**config.mk**
```make
export PLATFORM = ihp-sg13g2
export DESIGN_NAME = pc_sequencer
export DESIGN_NICKNAME = d
export VERILOG_FILES = /design/src/rtl/pc_sequencer_pkg.sv /design/src/rtl/pc_sequencer_ret_stack.sv /design/src/rtl/pc_sequencer.sv
export SDC_FILE = /design/constraint.sdc
export NUM_CORES = 1
export LEC_CHECK = 0
export ABC_AREA = 1
export BUFFER_PORTS_ARGS = -buffer_cell sg13g2_buf_2
export CAP_MARGIN = 20
export CORE_ASPECT_RATIO = 2
export CORE_MARGIN = 25
export CORE_UTILIZATION = 35
export CTS_BUF_LIST = sg13g2_buf_4 sg13g2_buf_8
export DETAILED_ROUTE_END_ITERATION = 8
export GPL_TIMING_DRIVEN = 0
export MAX_ROUTING_LAYER = Metal4
export RECOVER_POWER = 100
export SLEW_MARGIN = 20
export SYNTH_ARGS = -nofsm -noshare
export SYNTH_HDL_FRONTEND = slang
export SYNTH_HIERARCHICAL = 1
export SYNTH_SLANG_ARGS = --single-unit
```
**constraint.sdc**
```tcl
create_clock -name Clk -period 4.3 [get_ports Clk]
set_clock_uncertainty 0.2 [all_clocks]
set_input_delay 0.645 -clock Clk [delete_from_list [all_inputs] [get_ports Clk]]
set_output_delay 0.645 -clock Clk [all_outputs]
set_load 0.02 [all_outputs]
```
**src/rtl/pc_sequencer_pkg.sv**
```systemverilog
// Shared widths, stack depth and FSM state type for the program-counter sequencer.
package pc_sequencer_pkg;

  localparam int PC_W        = 9;
  localparam int IDX_W       = 4;
  localparam int STACK_DEPTH = 4;

  typedef enum logic [1:0] {
    ST_IDLE,
    ST_RUN,
    ST_HALTED
  } state_t;

endpackage

```
**src/rtl/pc_sequencer_ret_stack.sv**
```systemverilog
// LIFO return-address stack with occupancy count 0..DEPTH and a synchronous clear.
module ret_stack #(
  parameter int W     = 9,
  parameter int DEPTH = 4
) (
  input  logic         clk,
  input  logic         rst_n,
  input  logic         clear,
  input  logic         push,
  input  logic         pop,
  input  logic [W-1:0] din,
  output logic [W-1:0] top,
  output logic         full,
  output logic         empty
);

  localparam int CW = $clog2(DEPTH + 1);
  localparam int AW = (DEPTH > 1) ? $clog2(DEPTH) : 1;

  logic [W-1:0]  mem [DEPTH];
  logic [CW-1:0] count;
  logic [CW-1:0] top_ptr;

  assign top_ptr = count - CW'(1);
  assign top     = mem[top_ptr[AW-1:0]];
  assign full    = (count == CW'(DEPTH));
  assign empty   = (count == '0);

  always_ff @(posedge clk or negedge rst_n) begin
    if (!rst_n) begin
      count <= '0;
    end else if (clear) begin
      count <= '0;
    end else if (push && !full) begin
      count <= count + CW'(1);
    end else if (pop && !empty) begin
      count <= count - CW'(1);
    end
  end

  // NOTE: the entry array is deliberately not reset; only the count defines
  // which entries are valid, so clearing it alone discards the contents.
  always_ff @(posedge clk) begin
    if (push && !full && !clear) begin
      mem[count[AW-1:0]] <= din;
    end
  end

endmodule

```
**src/rtl/pc_sequencer.sv**
```systemverilog
// Program-counter sequencer: IDLE/RUN/HALTED control with jump, call/return and stall.
module pc_sequencer #(
  parameter int PC_W        = pc_sequencer_pkg::PC_W,
  parameter int IDX_W       = pc_sequencer_pkg::IDX_W,
  parameter int STACK_DEPTH = pc_sequencer_pkg::STACK_DEPTH
) (
  input  logic             Clk,
  input  logic             Reset_n,
  input  logic             Start,
  input  logic             Stall,
  input  logic             Halt,
  input  logic             Branch,
  input  logic             Cond,
  input  logic             Call,
  input  logic             Ret,
  input  logic [IDX_W-1:0] Jump_idx,
  output logic [IDX_W-1:0] Lut_idx,
  input  logic [PC_W-1:0]  JP,
  output logic [PC_W-1:0]  PC,
  output logic             Done,
  output logic             Stack_err
);

  import pc_sequencer_pkg::*;

  state_t          state;
  logic [PC_W-1:0] pc_q;
  logic [PC_W-1:0] pc_inc;
  logic [PC_W-1:0] stk_top;
  logic            stk_full;
  logic            stk_empty;
  logic            run_act;
  logic            push;
  logic            pop;
  logic            clear;

  // The external table answers in the same cycle, so the index is a straight wire.
  assign Lut_idx = Jump_idx;
  assign PC      = pc_q;
  assign pc_inc  = pc_q + PC_W'(1);

  always_comb begin
    run_act = (state == ST_RUN) && !Stall;
    push    = run_act && !Halt && !Ret && Call && !stk_full;
    pop     = run_act && !Halt && Ret && !stk_empty;
    clear   = Start && (state == ST_HALTED);
  end

  ret_stack #(
    .W     (PC_W),
    .DEPTH (STACK_DEPTH)
  ) u_stack (
    .clk   (Clk),
    .rst_n (Reset_n),
    .clear (clear),
    .push  (push),
    .pop   (pop),
    .din   (pc_inc),
    .top   (stk_top),
    .full  (stk_full),
    .empty (stk_empty)
  );

  always_ff @(posedge Clk or negedge Reset_n) begin
    if (!Reset_n) begin
      state     <= ST_IDLE;
      pc_q      <= '0;
      Done      <= 1'b0;
      Stack_err <= 1'b0;
    end else begin
      case (state)
        ST_IDLE: begin
          if (Start) begin
            state <= ST_RUN;
            pc_q  <= '0;
          end
        end
        ST_RUN: begin
          if (!Stall) begin
            if (Halt) begin
              state <= ST_HALTED;
              Done  <= 1'b1;
            end else if (Ret) begin
              if (stk_empty) begin
                pc_q      <= pc_inc;
                Stack_err <= 1'b1;
              end else begin
                pc_q <= stk_top;
              end
            end else if (Call) begin
              if (stk_full) begin
                pc_q      <= pc_inc;
                Stack_err <= 1'b1;
              end else begin
                pc_q <= JP;
              end
            end else if (Branch && Cond) begin
              pc_q <= JP;
            end else begin
              pc_q <= pc_inc;
            end
          end
        end
        ST_HALTED: begin
          if (Start) begin
            state     <= ST_RUN;
            pc_q      <= '0;
            Done      <= 1'b0;
            Stack_err <= 1'b0;
          end
        end
        default: state <= ST_IDLE;
      endcase
    end
  end

endmodule

```
**ihp-sg13g2_excerpts/config.mk**
```make
# From ihp-sg13g2/config.mk (excerpt)
# The design's config.mk overrides what is set with ?=.
export DONT_USE_CELLS += \
sg13g2_lgcp_1 \
sg13g2_sighold \
sg13g2_slgcp_1 \
sg13g2_dfrbp_2
export IO_PLACER_V ?= Metal2
export IO_PLACER_H ?= Metal3
export CORE_MARGIN ?= 17.5
export PLACE_DENSITY ?= 0.65
export MIN_ROUTING_LAYER    ?= Metal2
export MAX_ROUTING_LAYER    ?= Metal5
```
**ihp-sg13g2_excerpts/tech.lef**
```lef
# From ihp-sg13g2/lef/sg13g2_tech.lef (excerpt)
LAYER Metal1
  TYPE ROUTING ;
  DIRECTION HORIZONTAL ;
  PITCH 0.42 ;
  WIDTH 0.16 ;
END Metal1
LAYER Metal2
  TYPE ROUTING ;
  DIRECTION VERTICAL ;
  PITCH 0.48 ;
  WIDTH 0.20 ;
END Metal2
LAYER Metal3
  TYPE ROUTING ;
  DIRECTION HORIZONTAL ;
  PITCH 0.42 ;
  WIDTH 0.20 ;
END Metal3
LAYER Metal4
  TYPE ROUTING ;
  DIRECTION VERTICAL ;
  PITCH 0.48 ;
  WIDTH 0.20 ;
END Metal4
LAYER Metal5
  TYPE ROUTING ;
  DIRECTION HORIZONTAL ;
  PITCH 0.42 ;
  WIDTH 0.20 ;
END Metal5
# From ihp-sg13g2/lef/sg13g2_stdcell.lef (excerpt)
SITE CoreSite
  CLASS CORE ;
  SIZE 0.48 BY 3.78 ;
END CoreSite
```
**ihp-sg13g2_excerpts/setRC.tcl**
```tcl
# From ihp-sg13g2/setRC.tcl (excerpt)
# Resistance in kohm and capacitance in pF, per um of wire. Final timing uses extracted values instead.
set_layer_rc -layer Metal2 -resistance 2.53519E-03 -capacitance 1.69121E-04
set_layer_rc -layer Metal3 -resistance 1.54329E-03 -capacitance 1.82832E-04
set_layer_rc -layer Metal4 -resistance 6.31424E-04 -capacitance 1.66454E-04
set_layer_rc -layer Metal5 -resistance 6.84051E-04 -capacitance 8.57431E-05
set_wire_rc -signal -resistance 2.07259E-03 -capacitance 1.73072E-04
set_wire_rc -clock -resistance 2.48603E-03 -capacitance 1.44812E-04
```
**ihp-sg13g2_excerpts/cells.lib**
```liberty
/* Excerpt of the cell library that the flow read, with its values unchanged. Cells: for some kinds
   of gate, the type with the most instances after synthesis of run 1. It also covers part of the
   worst setup path after layout of run 1. Delay tables are given for some arcs of that path, cut to
   the rows and columns near its slews and loads. Everything else is left out. */
/* ihp-sg13g2/lib/sg13g2_stdcell_typ_1p20V_25C.lib */
library (sg13g2_stdcell_typ_1p20V_25C) {
  delay_model : table_lookup;
  capacitive_load_unit (1,pf);
  leakage_power_unit : "1pW";
  time_unit : "1ns";
  voltage_unit : "1V";
  input_threshold_pct_fall : 50;
  input_threshold_pct_rise : 50;
  nom_temperature : 25;
  nom_voltage : 1.2;
  output_threshold_pct_fall : 50;
  output_threshold_pct_rise : 50;
  slew_lower_threshold_pct_fall : 20;
  slew_lower_threshold_pct_rise : 20;
  slew_upper_threshold_pct_fall : 80;
  slew_upper_threshold_pct_rise : 80;
  operating_conditions (sg13g2_stdcell_typ_1p20V_25C) {
    process : 1;
    temperature : 25;
    voltage : 1.2;
  }
  lu_table_template (TIMING_DELAY_7x7ds1) {
    variable_1 : input_net_transition;
    variable_2 : total_output_net_capacitance;
  }
  cell (sg13g2_buf_1) {
    area : 7.2576;
    pin (X) {
      direction : "output";
      function : "A";
      timing () {
        related_pin : "A";
        timing_sense : positive_unate;
        timing_type : combinational;
        cell_fall (TIMING_DELAY_7x7ds1) {
          index_1 ("0.0186, 0.0966, 0.174");
          index_2 ("0.001, 0.0234, 0.039, 0.0648");
          values ( \
            "0.0526983, 0.107891, 0.142774, 0.200168", \
            "0.0854813, 0.142136, 0.177085, 0.234525", \
            "0.105421, 0.163464, 0.198522, 0.256115" \
          );
        }
      }
    }
    pin (A) {
      direction : "input";
      capacitance : 0.00226339;
    }
  }
  cell (sg13g2_dfrbpq_1) {
    area : 48.9888;
    cell_leakage_power : 510.516;
    pin (Q) {
      direction : "output";
      function : "IQ";
    }
    pin (CLK) {
      direction : "input";
      capacitance : 0.00276968;
    }
    pin (D) {
      direction : "input";
      capacitance : 0.00141962;
    }
    pin (RESET_B) {
      direction : "input";
      capacitance : 0.00508666;
    }
    ff (IQ,IQN) {
      clear : "RESET_B'";
      clocked_on : "CLK";
      next_state : "D";
    }
  }
  cell (sg13g2_inv_1) {
    area : 5.4432;
    pin (Y) {
      direction : "output";
      function : "!(A)";
      timing () {
        related_pin : "A";
        timing_sense : negative_unate;
        timing_type : combinational;
        cell_fall (TIMING_DELAY_7x7ds1) {
          index_1 ("0.0186, 0.0966, 0.174, 0.3294, 0.6408, 1.263");
          index_2 ("0.001, 0.0234, 0.039, 0.0648");
          values ( \
            "0.0198838, 0.0721482, 0.106608, 0.163526", \
            "0.0396842, 0.11785, 0.155482, 0.21366", \
            "0.0504068, 0.151895, 0.196172, 0.259858", \
            "0.0639681, 0.20284, 0.259958, 0.33725", \
            "0.0825663, 0.278092, 0.355484, 0.457674", \
            "0.10692, 0.382434, 0.493138, 0.633677" \
          );
        }
      }
    }
    pin (A) {
      direction : "input";
      capacitance : 0.00286745;
    }
  }
  cell (sg13g2_nand2_1) {
    area : 7.2576;
    cell_leakage_power : 81.2456;
    pin (Y) {
      direction : "output";
      function : "!(A*B)";
    }
    pin (A) {
      direction : "input";
      capacitance : 0.00288593;
    }
    pin (B) {
      direction : "input";
      capacitance : 0.00297812;
    }
  }
  cell (sg13g2_nand2_2) {
    area : 10.8864;
    pin (Y) {
      direction : "output";
      function : "!(A*B)";
      timing () {
        related_pin : "B";
        timing_sense : negative_unate;
        timing_type : combinational;
        cell_fall (TIMING_DELAY_7x7ds1) {
          index_1 ("0.0966, 0.174, 0.3294, 0.6408");
          index_2 ("0.001, 0.0468");
          values ( \
            "0.0573555, 0.170153", \
            "0.0707263, 0.201703", \
            "0.0874377, 0.253501", \
            "0.109149, 0.33448" \
          );
        }
      }
    }
    pin (A) {
      direction : "input";
      capacitance : 0.00559162;
    }
    pin (B) {
      direction : "input";
      capacitance : 0.00571313;
    }
  }
  cell (sg13g2_nor2_1) {
    area : 7.2576;
    pin (Y) {
      direction : "output";
      function : "!(A+B)";
      timing () {
        related_pin : "A";
        timing_sense : negative_unate;
        timing_type : combinational;
        cell_rise (TIMING_DELAY_7x7ds1) {
          index_1 ("0.0186, 0.0966");
          index_2 ("0.001, 0.0234");
          values ( \
            "0.0419479, 0.172917", \
            "0.0656106, 0.20404" \
          );
        }
      }
      timing () {
        related_pin : "B";
        timing_sense : negative_unate;
        timing_type : combinational;
        cell_rise (TIMING_DELAY_7x7ds1) {
          index_1 ("0.0186, 0.0966");
          index_2 ("0.001, 0.0234, 0.039, 0.0648");
          values ( \
            "0.0354437, 0.167884, 0.257977, 0.406183", \
            "0.0583183, 0.203188, 0.293381, 0.442158" \
          );
        }
      }
    }
    pin (A) {
      direction : "input";
      capacitance : 0.00304068;
    }
    pin (B) {
      direction : "input";
      capacitance : 0.00291906;
    }
  }
  cell (sg13g2_o21ai_1) {
    area : 9.072;
    cell_leakage_power : 126.64;
    pin (Y) {
      direction : "output";
      function : "!((A1+A2)*B1)";
      timing () {
        related_pin : "A2";
        timing_sense : negative_unate;
        timing_type : combinational;
        cell_rise (TIMING_DELAY_7x7ds1) {
          index_1 ("0.0966, 0.174");
          index_2 ("0.001, 0.0234, 0.039");
          values ( \
            "0.0878974, 0.251992, 0.359716", \
            "0.108542, 0.286795, 0.394957" \
          );
        }
      }
    }
    pin (A1) {
      direction : "input";
      capacitance : 0.00337155;
    }
    pin (A2) {
      direction : "input";
      capacitance : 0.0033406;
    }
    pin (B1) {
      direction : "input";
      capacitance : 0.00320963;
    }
  }
}
```
# --- Yosys cells after proc, flatten, opt, wreduce, memory -nomap -nowiden ---
# Memories as Yosys holds them, arrays and structs flattened.
# Index checks and enable logic that the tools add are counted.
# Widths: inputs -> output; s select.
totals:
  ff_bits: 16
  mem_bits_rw: 36
  output_inout_bits: 15
  wordCells: 77
  mem_count: 1
mem_list:
  columns: ["memory", "words", "word_bits", "rd", "rd_ports_with_merged_regs", "wr", "line_no", "source"]
  rows:
  - ["u_stack.mem", 4, 9, 1, 0, 1, "pc_sequencer_ret_stack.sv:20", "logic [W-1:0] mem [DEPTH];"]
op_classes:
  add_sub_neg: 3
  n_eq_ne: 11
  mux: 29
  reduce_logical: 28
op_table:
  columns: ["op", "count"]
  rows:
  - ["$mux 9", 8]
  - ["$pmux 9 s2", 1]
  - ["$logic_and 1x1->1", 12]
  - ["$mux 1", 11]
  - ["$add 9x1->9 const B", 1]
  - ["$mux 3", 3]
  - ["$ne 2x2->1 const B", 4]
  - ["$reduce_and 4->1", 2]
  - ["$reduce_and 7->1", 1]
  - ["$logic_not 1->1", 6]
  - ["$mux 2", 3]
  - ["$ne 3x2->1 const B", 2]
  - ["$pmux 1 s2", 2]
  - ["$pmux 2 s2", 1]
  - ["$reduce_bool 2->1", 2]
  - ["$add 3x1->3 const B", 1]
  - ["$eq 3x3->1 const B", 1]
  - ["$logic_not 3->1", 1]
  - ["$ne 3x3->1 const B", 1]
  - ["$reduce_and 3->1", 1]
  - ["$reduce_bool 3->1", 1]
  - ["$sub 3x1->3 const B", 1]
  - ["$eq 2x1->1 const B", 1]
  - ["$eq 2x2->1 const B", 1]
  - ["other kinds (3)", 3]

# --- Depth between registers and ports, before layout ---
# Gate-level depths: netlist of run 1.
logic_depth:
  word_depth: 10
  ltp_mapped: 14

# --- By module ---
# The synthesis of run 1 kept the hierarchy.
modules_own_cells:
  columns: ["module", "instances", "cells_per_inst", "area_per_inst_um2"]
  rows:
  - ["ret_stack", 1, 192, 3201.7]
  - ["pc_sequencer", 1, 128, 1630.9]

# --- Worst setup path after synthesis of run 1 ---
# OpenSTA, ideal clock, no wires.
synth_timing:
  path_kind: "input to register"
  from: "in Halt"
  to: "mem u_stack.mem[0][0]"
  setup_ps: 127
  t_arrival_ps: 1672
  required_ps: 3973
  setup_slack_ps: 2301
  cell_stages: 10
  n_path_buf: 1
  cell_sequence: "nor2_1 inv_1 nor2_2 inv_1 nor3_1 nand2_2 nor2_2 nand2_2 buf_4 o21ai_1"
synth_via:
  elab_chain_len: 9
synth_rtl:
  columns: ["item", "line_no", "source"]
  rows:
  - ["start: declaration", "pc_sequencer.sv:11", "input logic Halt,"]
  - ["$logic_not 1->1", "pc_sequencer.sv:44", "push = run_act && !Halt && !Ret && Call && !stk_full;"]
  - ["$logic_and 1x1->1 (4 in series)", "pc_sequencer.sv:44", null]
  - ["via push", "pc_sequencer.sv:33", "logic push;"]
  - ["$logic_and 1x1->1 (2 in series)", "pc_sequencer_ret_stack.sv:44", "if (push && !full && !clear) begin"]
  - ["$mux 1", "pc_sequencer_ret_stack.sv:44", null]
  - ["$mux 1 (not written as such)", "pc_sequencer_ret_stack.sv:45", "mem[count[AW-1:0]] <= din;"]
  - ["end: declaration", "pc_sequencer_ret_stack.sv:20", null]
# The timed path passes the listed nets, and every way through them passes these cells.

# --- Worst setup path in the final report of run 1 ---
layout_timing:
  from: "in Halt"
  to: "mem u_stack.mem[2][8]"
# The elaborated chain is that of the path after synthesis.

# --- Cells and area after synthesis of run 1, for the excerpt's cell types ---
synth_cell_usage:
  columns: ["cell", "count", "area_um2"]
  rows:
  - ["nand2_1", 68, 493.5]
  - ["dfrbpq_1", 52, 2547.4]
  - ["o21ai_1", 50, 453.6]
  - ["inv_1", 39, 212.3]
  - ["nand2_2", 11, 119.8]
  - ["nor2_1", 11, 79.8]
  - ["buf_1", 8, 58.1]
  - ["types not in the excerpt (17)", 81, 868.2]
  - ["total", 320, 4832.6]

# --- Cell delays on the worst setup path of the routed design of run 1 ---
# Loads are pin plus wire capacitance. Wire resistance can move a delay away from a plain table lookup.
layout_path_start:
  path_kind: "input to register"
  port_arrival_ns: 0.6450
layout_path_arcs:
  columns: ["cell", "pins", "edge_in_out", "input_wire_delay_ns", "input_transition_ns", "fanout", "output_load_pF", "cell_delay_ns"]
  rows:
  - ["buf_1", "A->X", "fall->fall", 0.0000, 0.0001, 2, 0.0086, 0.0635]
  - ["nor2_1", "A->Y", "fall->rise", 0.0001, 0.0351, 1, 0.0032, 0.0601]
  - ["inv_1", "A->Y", "rise->fall", 0.0000, 0.0519, 2, 0.0078, 0.0474]
  - ["nor2_1", "B->Y", "fall->rise", 0.0000, 0.0352, 8, 0.0531, 0.3456]
  - ["inv_1", "A->Y", "rise->fall", 0.0012, 0.4427, 5, 0.0272, 0.2457]
  - ["nor3_1", "C->Y", "fall->rise", 0.0007, 0.1755, 3, 0.0143, 0.2265]
  - ["nand2_2", "B->Y", "rise->fall", 0.0001, 0.2220, 2, 0.0070, 0.0944]
  - ["nor2_1", "B->Y", "fall->rise", 0.0001, 0.0550, 5, 0.0227, 0.1798]
  - ["nand2_1", "A->Y", "rise->fall", 0.0005, 0.2020, 2, 0.0175, 0.1734]
  - ["buf_1", "A->X", "fall->fall", 0.0001, 0.1432, 8, 0.0483, 0.2099]
  - ["buf_1", "A->X", "fall->fall", 0.0013, 0.1546, 3, 0.0161, 0.1391]
  - ["buf_1", "A->X", "fall->fall", 0.0002, 0.0606, 8, 0.0510, 0.1874]
  - ["o21ai_1", "A2->Y", "fall->rise", 0.0009, 0.1622, 1, 0.0083, 0.1628]
layout_path_end:
  t_arrival_ns: 2.7861
  required_ns: 4.1318
  setup_slack_ns: 1.3457

==> flow_metrics.py, run 1 <==
metrics = {
    "status": {
        "outcome": "complete, no violations",
    },
    "place": {
        "hpwl_microns": 9530,
        "placed_cell_area_sq_um": 5490,
        "dp_slack_ns": 1.49,
        "port_buffers": 32,
        "place_congestion": 0.635,
    },
    "yosys": {
        "synth.area.mux_share": 0,
        "syn_avg_cell_area_sq_um": 15.1,
        "synth_comb_area_leader": "simple AND/OR/NAND/NOR gates",
        "synthSimpleGateAreaFrac": 0.206,
        "syn_inst": 320,
        "synth_area_sq_um": 4830,
        "yosys-top-cells-area": "dfrbpq_1, nand2_1, o21ai_1, a22oi_1, inv_1",
        "synth_top_cell_by_area": "dfrbpq_1",
        "synth_top_area_frac": 0.527,
        "synth_xor_area_frac": 0.0120,
        "yosysWarningCount": 4,
        "synth_seq_area_share": 0.527,
        "synth-compound-area-share": 0.182,
        "ys_seq_elements": 52,
        "synthDistinctLibCells": 24,
    },
    "finish": {
        "diodes": 0,
        "drive_above_1_share": 0.0841,
        "design_area_sq_um": 5630,
        "nNetsFinal": 436,
        "syn2layout_area_growth_pct": 16.5,
    },
    "setup_path": {
        "path_max_fanout": 8,
        "rr_startpoint": "state[0]",
        "cp_slowest_stage_delay_ns": 0.35,
        "cp-start-kind": "input pin",
        "crit_family": "simple AND/OR/NAND/NOR gates",
        "rr_endpoint": "u_stack/mem[2][8]",
        "critPathBufInv": 6,
        "cp.required_ns": 4.13,
        "critPathCaptureType": "flop",
        "crit_path_start": "Halt",
        "critPathArrivalTime_ns": 2.79,
        "crit_type": "input pin to flop",
        "crit_top_cell": "buf_1",
        "crit_chain": "buf_1 -> nor2_1 -> inv_1 -> nor2_1 -> inv_1 -> nor3_1 -> nand2_2 -> nor2_1 -> nand2_1 -> buf_1 -> buf_1 -> buf_1 -> o21ai_1",
        "rr_worst_depth": 15,
        "rrSetupSlack_ns": 1.45,
        "slowest_stage": "nor2_1",
    },
    "grt": {
        "overflow": 0,
        "antenna_found_initial": 0,
        "track_usage": 0.0777,
        "grt_max_degree": 9,
        "grt_pass1_wl_microns": 17200,
        "grt_pass1_vias": 2449,
    },
    "flow_run": {
        "cap_violations": 0,
    },
    "cts": {
        "clock_sinks": 52,
        "cts_made_buffers": 9,
        "clockBufferDepth": 2,
        "ctsHoldBuffers": 0,
        "cts.repair.resized": 0,
        "cts-root-buf": "buf_8",
        "h-tree-depth": 3,
        "cts_tree": "built",
        "clk_pin_slew_ns": 0.03,
        "insertion_delay_ns": 0.18,
        "cts_setup_buffers": 0,
    },
    "floorplanning": {
        "die_x_microns": 133,
        "tap_cells": 0,
        "row_count": 43,
        "start_util": 0.360,
        "core_area_sq_um": 13400,
        "die_area_sq_um": 28800,
        "die_h_microns": 216,
        "ios": 37,
    },
    "routing": {
        "antenna_left": 0,
        "routed_wl_microns": 11500,
        "viasPerCell": 6.15,
        "drtIter0Drc": 200,
        "dr.pass1.iters": 4,
        "wl_per_cell_microns": 27.6,
        "metal4_length_microns": 1270,
        "drc": 0,
        "drt-metal2-wl_microns": 6180,
        "wl_metal3_microns": 4030,
        "vias": 2559,
    },
    "timing": {
        "tightest_slew_ns": 0.443,
        "maxSlewHeadroom": 0.823,
        "slew_violations": 0,
        "rsz0062_at_grt": "false",
        "setup_ws_ns": 1.35,
        "drv_fanout": 0,
        "fin_tns_setup_ns": 0,
        "post-route-min-period_ns": 2.95,
        "setup_viol": 0,
        "fmax_mhz": 338,
        "hold_viol_final": 0,
        "finalCritPeriodShare": 0.687,
    },
    "worst_hold_path": {
        "whs_path_depth": 2,
        "min_path_type": "flop to flop",
        "whs_endpoint": "u_stack/mem[2][1]",
        "hold_start": "u_stack/mem[2][1]",
    },
    "power_and_ir_drop": {
        "powerDensity_nw_per_um2": 256,
        "p_leak_nw": 498,
        "ir_worst_vdd_mv": 1.48,
    },
}
==> worst register-to-register path, delay by kind of cell (launching register included) <==
family          cells  stage delay, ns
buf+inv             7            0.97
flops               1            0.21
compound gates      1            0.16
simple gates        7            1.17
==> metal layers <==
metal / global-route usage / part of all wire / vias to the layer above
Metal5: - / 0 / -
Metal4: 0.00562 / 0.11 / 0
Metal3: 0.0672 / 0.35 / 141
Metal2: 0.163 / 0.54 / 1162
Metal1: - / - / 1256
==> final cells by class <==
| class | count | area (sq um) |
|---|---|---|
| multi-input cells | 214 | 1900 |
| inverters | 41 | 227 |
| clock buffers | 9 | 212 |
| repair buffers | 48 | 374 |
| fillers | 883 | 7790 |
| clock inverters | 4 | 21.8 |
| plain buffers | 12 | 87.1 |
| tie cells | 36 | 261 |
| flip-flops and latches | 52 | 2550 |
==> kinds of logic after synthesis <==
logic type / Yosys count
xor gates and xnor gates: 4
other: 1
AOI/OAI and AO/OA: 90
DFF: 52
and+or+nand+nor: 120
buffers and inverters: 53
==> where the power goes <==
part,switching [mW],internal [mW]
Combinational,0.232,0.0953
Sequential,0.0449,0.791
Clock,0.122,0.157
==> how the worst max path moves through the flow <==
stage                        endpoint  slack (ns)  depth (start not counted)
finish              u_stack/mem[2][8]        1.35                         13
detailed placement  u_stack/mem[0][6]        1.49                         13
global placement    u_stack/mem[0][7]        1.84                         11
floorplan           u_stack/mem[0][0]        2.30                         10
global route        u_stack/mem[0][1]        1.08                         13
CTS                 u_stack/mem[0][6]        1.67                         13
==> sequential cells by signal, indices dropped and copies added (netlist names) <==
name           flops
Stack_err          1
u_stack/mem       36
state              2
Done               1
PC                 9
u_stack/count      3
==> cells in the mapped netlist, drive strengths merged <==
cell type and instances:
nand2 79, nor2b 3, buf 12, xor2 1, nand3 8, a21oi 11, nand2b 4, and2 1
nor3 5, nand4 3, nor2 17, dfrbpq 52, a21o 4, tiehi 1, a22oi 25, o21ai 50
xnor2 3, inv 41
==> through the flow <==
step / std cells / util / hold WS (ns) / power (mW)
finish: 416 / 0.420 / 0.0900 / 1.44
CTS: 416 / 0.427 / 0.0920 / 1.46
detailed placement: 403 / 0.409 / 0.0822 / 1.18
global placement: 387 / 0.401 / 0.0780 / 1.15
global route: 416 / 0.420 / 0.107 / 1.52
floorplan: 355 / - / 0.0680 / 1.05
==> placed cells by master (no fill, tap or decap), drive strengths merged <==
cell,instances
a21o,4
a21oi,11
a22oi,25
and2,1
buf,69
dfrbpq,52
inv,45
nand2,79
nand2b,4
nand3,8
nand4,3
nor2,17
nor2b,3
nor3,5
o21ai,50
tiehi,36
xnor2,3
xor2,1
(Power assumes the default switching activity.)
==> inputs of run 2 (changes only) <==
clock period = 3 ns   (was 4.3 ns; I/O delays follow)
==> flow_metrics.py, run 2 (synthesis results as in run 1) <==
metrics = {
    "status": {
        "outcome": "complete, no violations",
    },
    "cts": {
        "cts_made_buffers": 9,
        "clk_pin_slew_ns": 0.03,
        "h-tree-depth": 3,
        "ctsHoldBuffers": 0,
        "cts_tree": "built",
        "cts.repair.resized": 0,
        "clock_sinks": 52,
        "cts-root-buf": "buf_8",
        "clockBufferDepth": 2,
        "cts_setup_buffers": 0,
        "insertion_delay_ns": 0.18,
    },
    "power_and_ir_drop": {
        "total_power_mw": 2.06,
        "switching_share": 0.274,
        "p_int_mw": 1.49,
        "p_leak_nw": 498,
        "switchingPower_uw": 564,
        "power_frac_clock": 0.193,
        "seqPwrFrac": 0.581,
        "comb_power_share": 0.225,
        "ir_worst_vdd_mv": 2.12,
        "powerDensity_nw_per_um2": 365,
    },
    "finish": {
        "syn2layout_area_growth_pct": 16.6,
        "stdcell_count": 416,
        "post-route-util": 0.420,
        "mostFrequentLayoutCells": "nand2_1, dfrbpq_1, o21ai_1, buf_1, inv_1",
        "design_area_sq_um": 5640,
        "layout_commonest_cell": "nand2_1",
        "nNetsFinal": 436,
        "diodes": 0,
        "drive_above_1_share": 0.0889,
        "largest_reg_flops": 36,
    },
    "routing": {
        "viasPerCell": 6.01,
        "antenna_left": 0,
        "wl_per_cell_microns": 27.4,
        "vias": 2501,
        "routed_wl_microns": 11400,
        "drtIter0Drc": 191,
        "dr.pass1.iters": 4,
        "drc": 0,
    },
    "place": {
        "hpwl_microns": 9530,
        "port_buffers": 32,
        "dp_slack_ns": 0.385,
        "placed_cell_area_sq_um": 5490,
        "place_congestion": 0.635,
        "dpl.cell_count": 403,
    },
    "timing": {
        "finalCritPeriodShare": 0.855,
        "fin_tns_setup_ns": 0,
        "setup_ws_ns": 0.436,
        "hold_viol_final": 0,
        "maxSlewHeadroom": 0.835,
        "tightest_slew_ns": 0.414,
        "post-route-min-period_ns": 2.56,
        "drv_fanout": 0,
        "hold_ws_ns": 0.0899,
        "slew_violations": 0,
        "rsz0062_at_grt": "false",
        "setup_viol": 0,
        "fmax_mhz": 390,
    },
    "grt": {
        "grt_pass1_wl_microns": 17200,
        "overflow": 0,
        "grt_pass1_vias": 2449,
        "grtUsagemetal2": 0.163,
        "track_usage": 0.0777,
        "top_usage_layer": "Metal2",
        "use_metal3": 0.0672,
        "grtUsagemetal4": 0.00562,
        "antenna_found_initial": 0,
        "grt_max_degree": 9,
    },
    "flow_run": {
        "cap_violations": 0,
    },
    "floorplanning": {
        "die_area_sq_um": 28800,
        "core_area_sq_um": 13400,
        "tap_cells": 0,
        "die_x_microns": 133,
        "start_util": 0.360,
        "row_count": 43,
        "ios": 37,
        "die_h_microns": 216,
    },
    "worst_hold_path": {
        "hold_start": "u_stack/mem[2][1]",
        "min_path_type": "flop to flop",
    },
    "setup_path": {
        "crit_type": "flop to flop",
        "critPathCaptureType": "flop",
        "cp.required_ns": 2.83,
        "path_max_fanout": 8,
        "crit_path_start": "state[0]",
        "cp-start-kind": "flop",
        "rr_startpoint": "state[0]",
        "critPathArrivalTime_ns": 2.40,
    },
}
==> run 2: changes by cell type in the layout (fill, tap and decap cells not counted) <==
cell    previous run  this run
nor2_2             1         3
inv_2              2         1
inv_1             43        44
buf_2             14        15
nor2_1            16        14
buf_1             46        45
==> run 2: final cells by class <==
type	instances	area [sq um]
plain buffers	12	87.1
multi-input cells	214	1910
repair buffers	48	376
tie cells	36	261
clock inverters	4	21.8
flip-flops and latches	52	2550
clock buffers	9	212
fillers	883	7780
inverters	41	225
==> run 2: power groups by stage <==
stage / clock, mW / sequential, mW / combinational, mW
after CTS: 0.409 / 1.20 / 0.489
final: 0.398 / 1.20 / 0.464
after floorplan: 0 / 1.22 / 0.283
after detailed placement: 0 / 1.21 / 0.486
after global placement: 0 / 1.21 / 0.447
after global routing: 0.437 / 1.21 / 0.531
==> run 2: worst paths after layout <==
path	endpoint	slack, ns	depth (start not counted)
worst max register to register	u_stack/mem[2][8]	0.44	15
min in group asynchronous	PC[2]	0.55	2
max in group asynchronous	state[1]	2.01	2
worst min register to register	u_stack/mem[2][1]	0.09	2
worst max-delay path	u_stack/mem[2][8]	0.44	15
worst min-delay path	u_stack/mem[2][1]	0.09	2
==> run 2: routing by layer <==
metal,wire (microns),up-vias
Metal5,0,-
Metal1,-,1255
Metal3,3980,140
Metal2,5620,1106
Metal4,1810,0
==> run 2: critical path, cell delays in order (launching register included) <==
cell and delay (ns):
dfrbpq_1 0.20, inv_1 0.07, nor2_1 0.10, inv_1 0.08
nor2_1 0.06, inv_1 0.05, nor2_2 0.19, inv_1 0.18
nor3_1 0.21, nand2_2 0.10, nor2_2 0.12, nand2_1 0.15
buf_1 0.21, buf_1 0.14, buf_1 0.18, o21ai_1 0.15
==> inputs of run 3 (changes only) <==
MAX_ROUTING_LAYER = unset   (was Metal4)
clock period = 2.1 ns   (was 3 ns; I/O delays follow)
==> flow_metrics.py, run 3 (synthesis results as in run 1) <==
metrics = {
    "status": {
        "outcome": "complete, no violations",
    },
    "place": {
        "port_buffers": 32,
        "placed_cell_area_sq_um": 5490,
        "hpwl_microns": 9530,
        "place_congestion": 0.514,
    },
    "routing": {
        "dr.pass1.iters": 4,
        "metal4_length_microns": 1290,
        "antenna_left": 0,
        "viasPerCell": 6.12,
        "drtIter0Drc": 226,
        "drt-metal2-wl_microns": 6290,
        "drc": 0,
        "highest_layer": "Metal4",
        "wl_metal3_microns": 4100,
        "routed_wl_microns": 11700,
        "vias": 2593,
        "wl_per_cell_microns": 27.5,
    },
    "power_and_ir_drop": {
        "powerDensity_nw_per_um2": 513,
        "total_power_mw": 2.98,
        "switchingPower_uw": 830,
        "power_frac_clock": 0.193,
        "p_int_mw": 2.14,
        "ir_worst_vdd_mv": 3.03,
        "seqPwrFrac": 0.576,
        "switching_share": 0.279,
        "p_leak_nw": 491,
        "comb_power_share": 0.231,
    },
    "floorplanning": {
        "core_area_sq_um": 13400,
        "die_h_microns": 216,
        "row_count": 43,
        "die_x_microns": 133,
        "ios": 37,
        "die_area_sq_um": 28800,
        "start_util": 0.360,
        "tap_cells": 0,
    },
    "grt": {
        "antenna_found_initial": 0,
        "overflow": 0,
        "grt_max_degree": 9,
        "track_usage": 0.0568,
        "grt_pass1_wl_microns": 17300,
        "grt_pass1_vias": 2423,
    },
    "flow_run": {
        "cap_violations": 0,
    },
    "setup_path": {
        "rr_worst_depth": 16,
        "path_max_fanout": 8,
        "cp.required_ns": 1.94,
        "critPathArrivalTime_ns": 1.84,
        "cp-start-kind": "flop",
        "crit_type": "flop to flop",
        "critPathCaptureType": "flop",
        "rrSetupSlack_ns": 0.10,
        "rr_startpoint": "state[0]",
        "rr_endpoint": "u_stack/mem[3][3]",
    },
    "worst_hold_path": {
        "hold_start": "u_stack/mem[2][1]",
        "min_path_type": "flop to flop",
        "whs_path_depth": 2,
        "whs_endpoint": "u_stack/mem[2][1]",
    },
    "finish": {
        "seq_area_sq_um": 2550,
        "layout_commonest_cell": "nand2_1",
        "post-route-util": 0.432,
        "fillers": 869,
        "largest_reg_flops": 36,
        "multi_input_area_sq_um": 1940,
        "mostFrequentLayoutCells": "nand2_1, dfrbpq_1, o21ai_1, inv_1, buf_1",
        "design_area_sq_um": 5800,
        "drive_above_1_share": 0.144,
        "diodes": 0,
        "nNetsFinal": 444,
        "syn2layout_area_growth_pct": 20.0,
    },
    "cts": {
        "cts_tree": "built",
        "ctsHoldBuffers": 0,
        "cts_made_buffers": 9,
        "h-tree-depth": 3,
        "insertion_delay_ns": 0.18,
        "clk_pin_slew_ns": 0.03,
        "clock_sinks": 52,
        "clockBufferDepth": 2,
        "cts-root-buf": "buf_8",
    },
    "timing": {
        "finalCritPeriodShare": 0.950,
        "hold_viol_final": 0,
        "tightest_slew_ns": 0.418,
        "slew_violations": 0,
        "fmax_mhz": 501,
        "drv_fanout": 0,
        "rsz0062_at_grt": "true",
        "post-route-min-period_ns": 2.00,
        "setup_viol": 0,
        "maxSlewHeadroom": 0.833,
    },
}
==> run 3: cell count changes in the layout (fill, tap and decap cells not counted) <==
cell and change:
buf_1 -6, buf_2 +6, buf_4 +8, inv_1 -2, inv_2 +2, nand2_1 -5
nand2_2 +5, nor2_1 -2, nor2_2 +2, nor3_1 -1, nor3_2 +1
==> run 3: power groups by stage <==
stage	Sequential (mW)	Clock [mW]	Combinational, mW
finish	1.71	0.574	0.687
global route	1.73	0.625	0.778
CTS	1.72	0.585	0.703
detailed placement	1.73	0	0.695
global placement	1.72	0	0.638
floorplan	1.74	0	0.405
==> run 3: how the worst max path moves through the flow <==
stage,startpoint,endpoint,slack (ns),depth (start not counted)
after CTS,state[0],u_stack/mem[2][8],0.005,15
after global routing,state[0],u_stack/mem[3][7],-0.03,16
after global placement,state[0],u_stack/mem[0][7],-0.05,13
final,state[0],u_stack/mem[3][3],0.10,16
after floorplan,state[0],u_stack/mem[0][0],0.39,13
after detailed placement,state[0],u_stack/mem[0][6],-0.42,15
==> run 3: final cells by class <==
cell class                 count  share of cell area
buffer                        12              0.0200
clock inverter                 4             0.00375
clock buffer                   9              0.0366
inverter                      41              0.0394
multi-input combinational    214               0.334
sequential                    52               0.439
tie                           36              0.0450
timing repair buffer          56              0.0816
==> run 3: critical path, stage by stage, from the launching register on <==
cell	delay, ns
dfrbpq_1	0.21
inv_2	0.05
nor2_1	0.09
inv_1	0.08
nor2_1	0.06
inv_1	0.06
nor2_2	0.10
inv_2	0.08
nor3_2	0.12
nand2_2	0.08
nor2_2	0.10
buf_2	0.11
nand2_2	0.06
buf_4	0.11
buf_4	0.09
buf_2	0.14
o21ai_1	0.11
==> run 3: layer usage <==
metal   up-vias  global-route usage
Metal5        -                   0
Metal4        0             0.00125
Metal3      134              0.0672
Metal2     1190               0.170
Metal1     1269                   -
==> run 3: through the flow <==
stage               cells  hold slack (ns)  setup slack [ns]  TNS (ns)
CTS                   418           0.0920           0.00534         0
detailed placement    403           0.0822            -0.422    -11.58
finish                424           0.0909             0.105         0
global route          424            0.107           -0.0293   -0.0496
floorplan             355           0.0680             0.391         0
global placement      387           0.0780           -0.0505     -1.07
==> run 3: timing repair <==
| item | in CTS | in global routing |
|---|---|---|
| setup buffers | 2 | 6 |
| gates cloned | 0 | 0 |
| setup endpoints to repair | 36 | 28 |
| pin swaps | 1 | 3 |
| gates resized for setup | 10 | 4 |
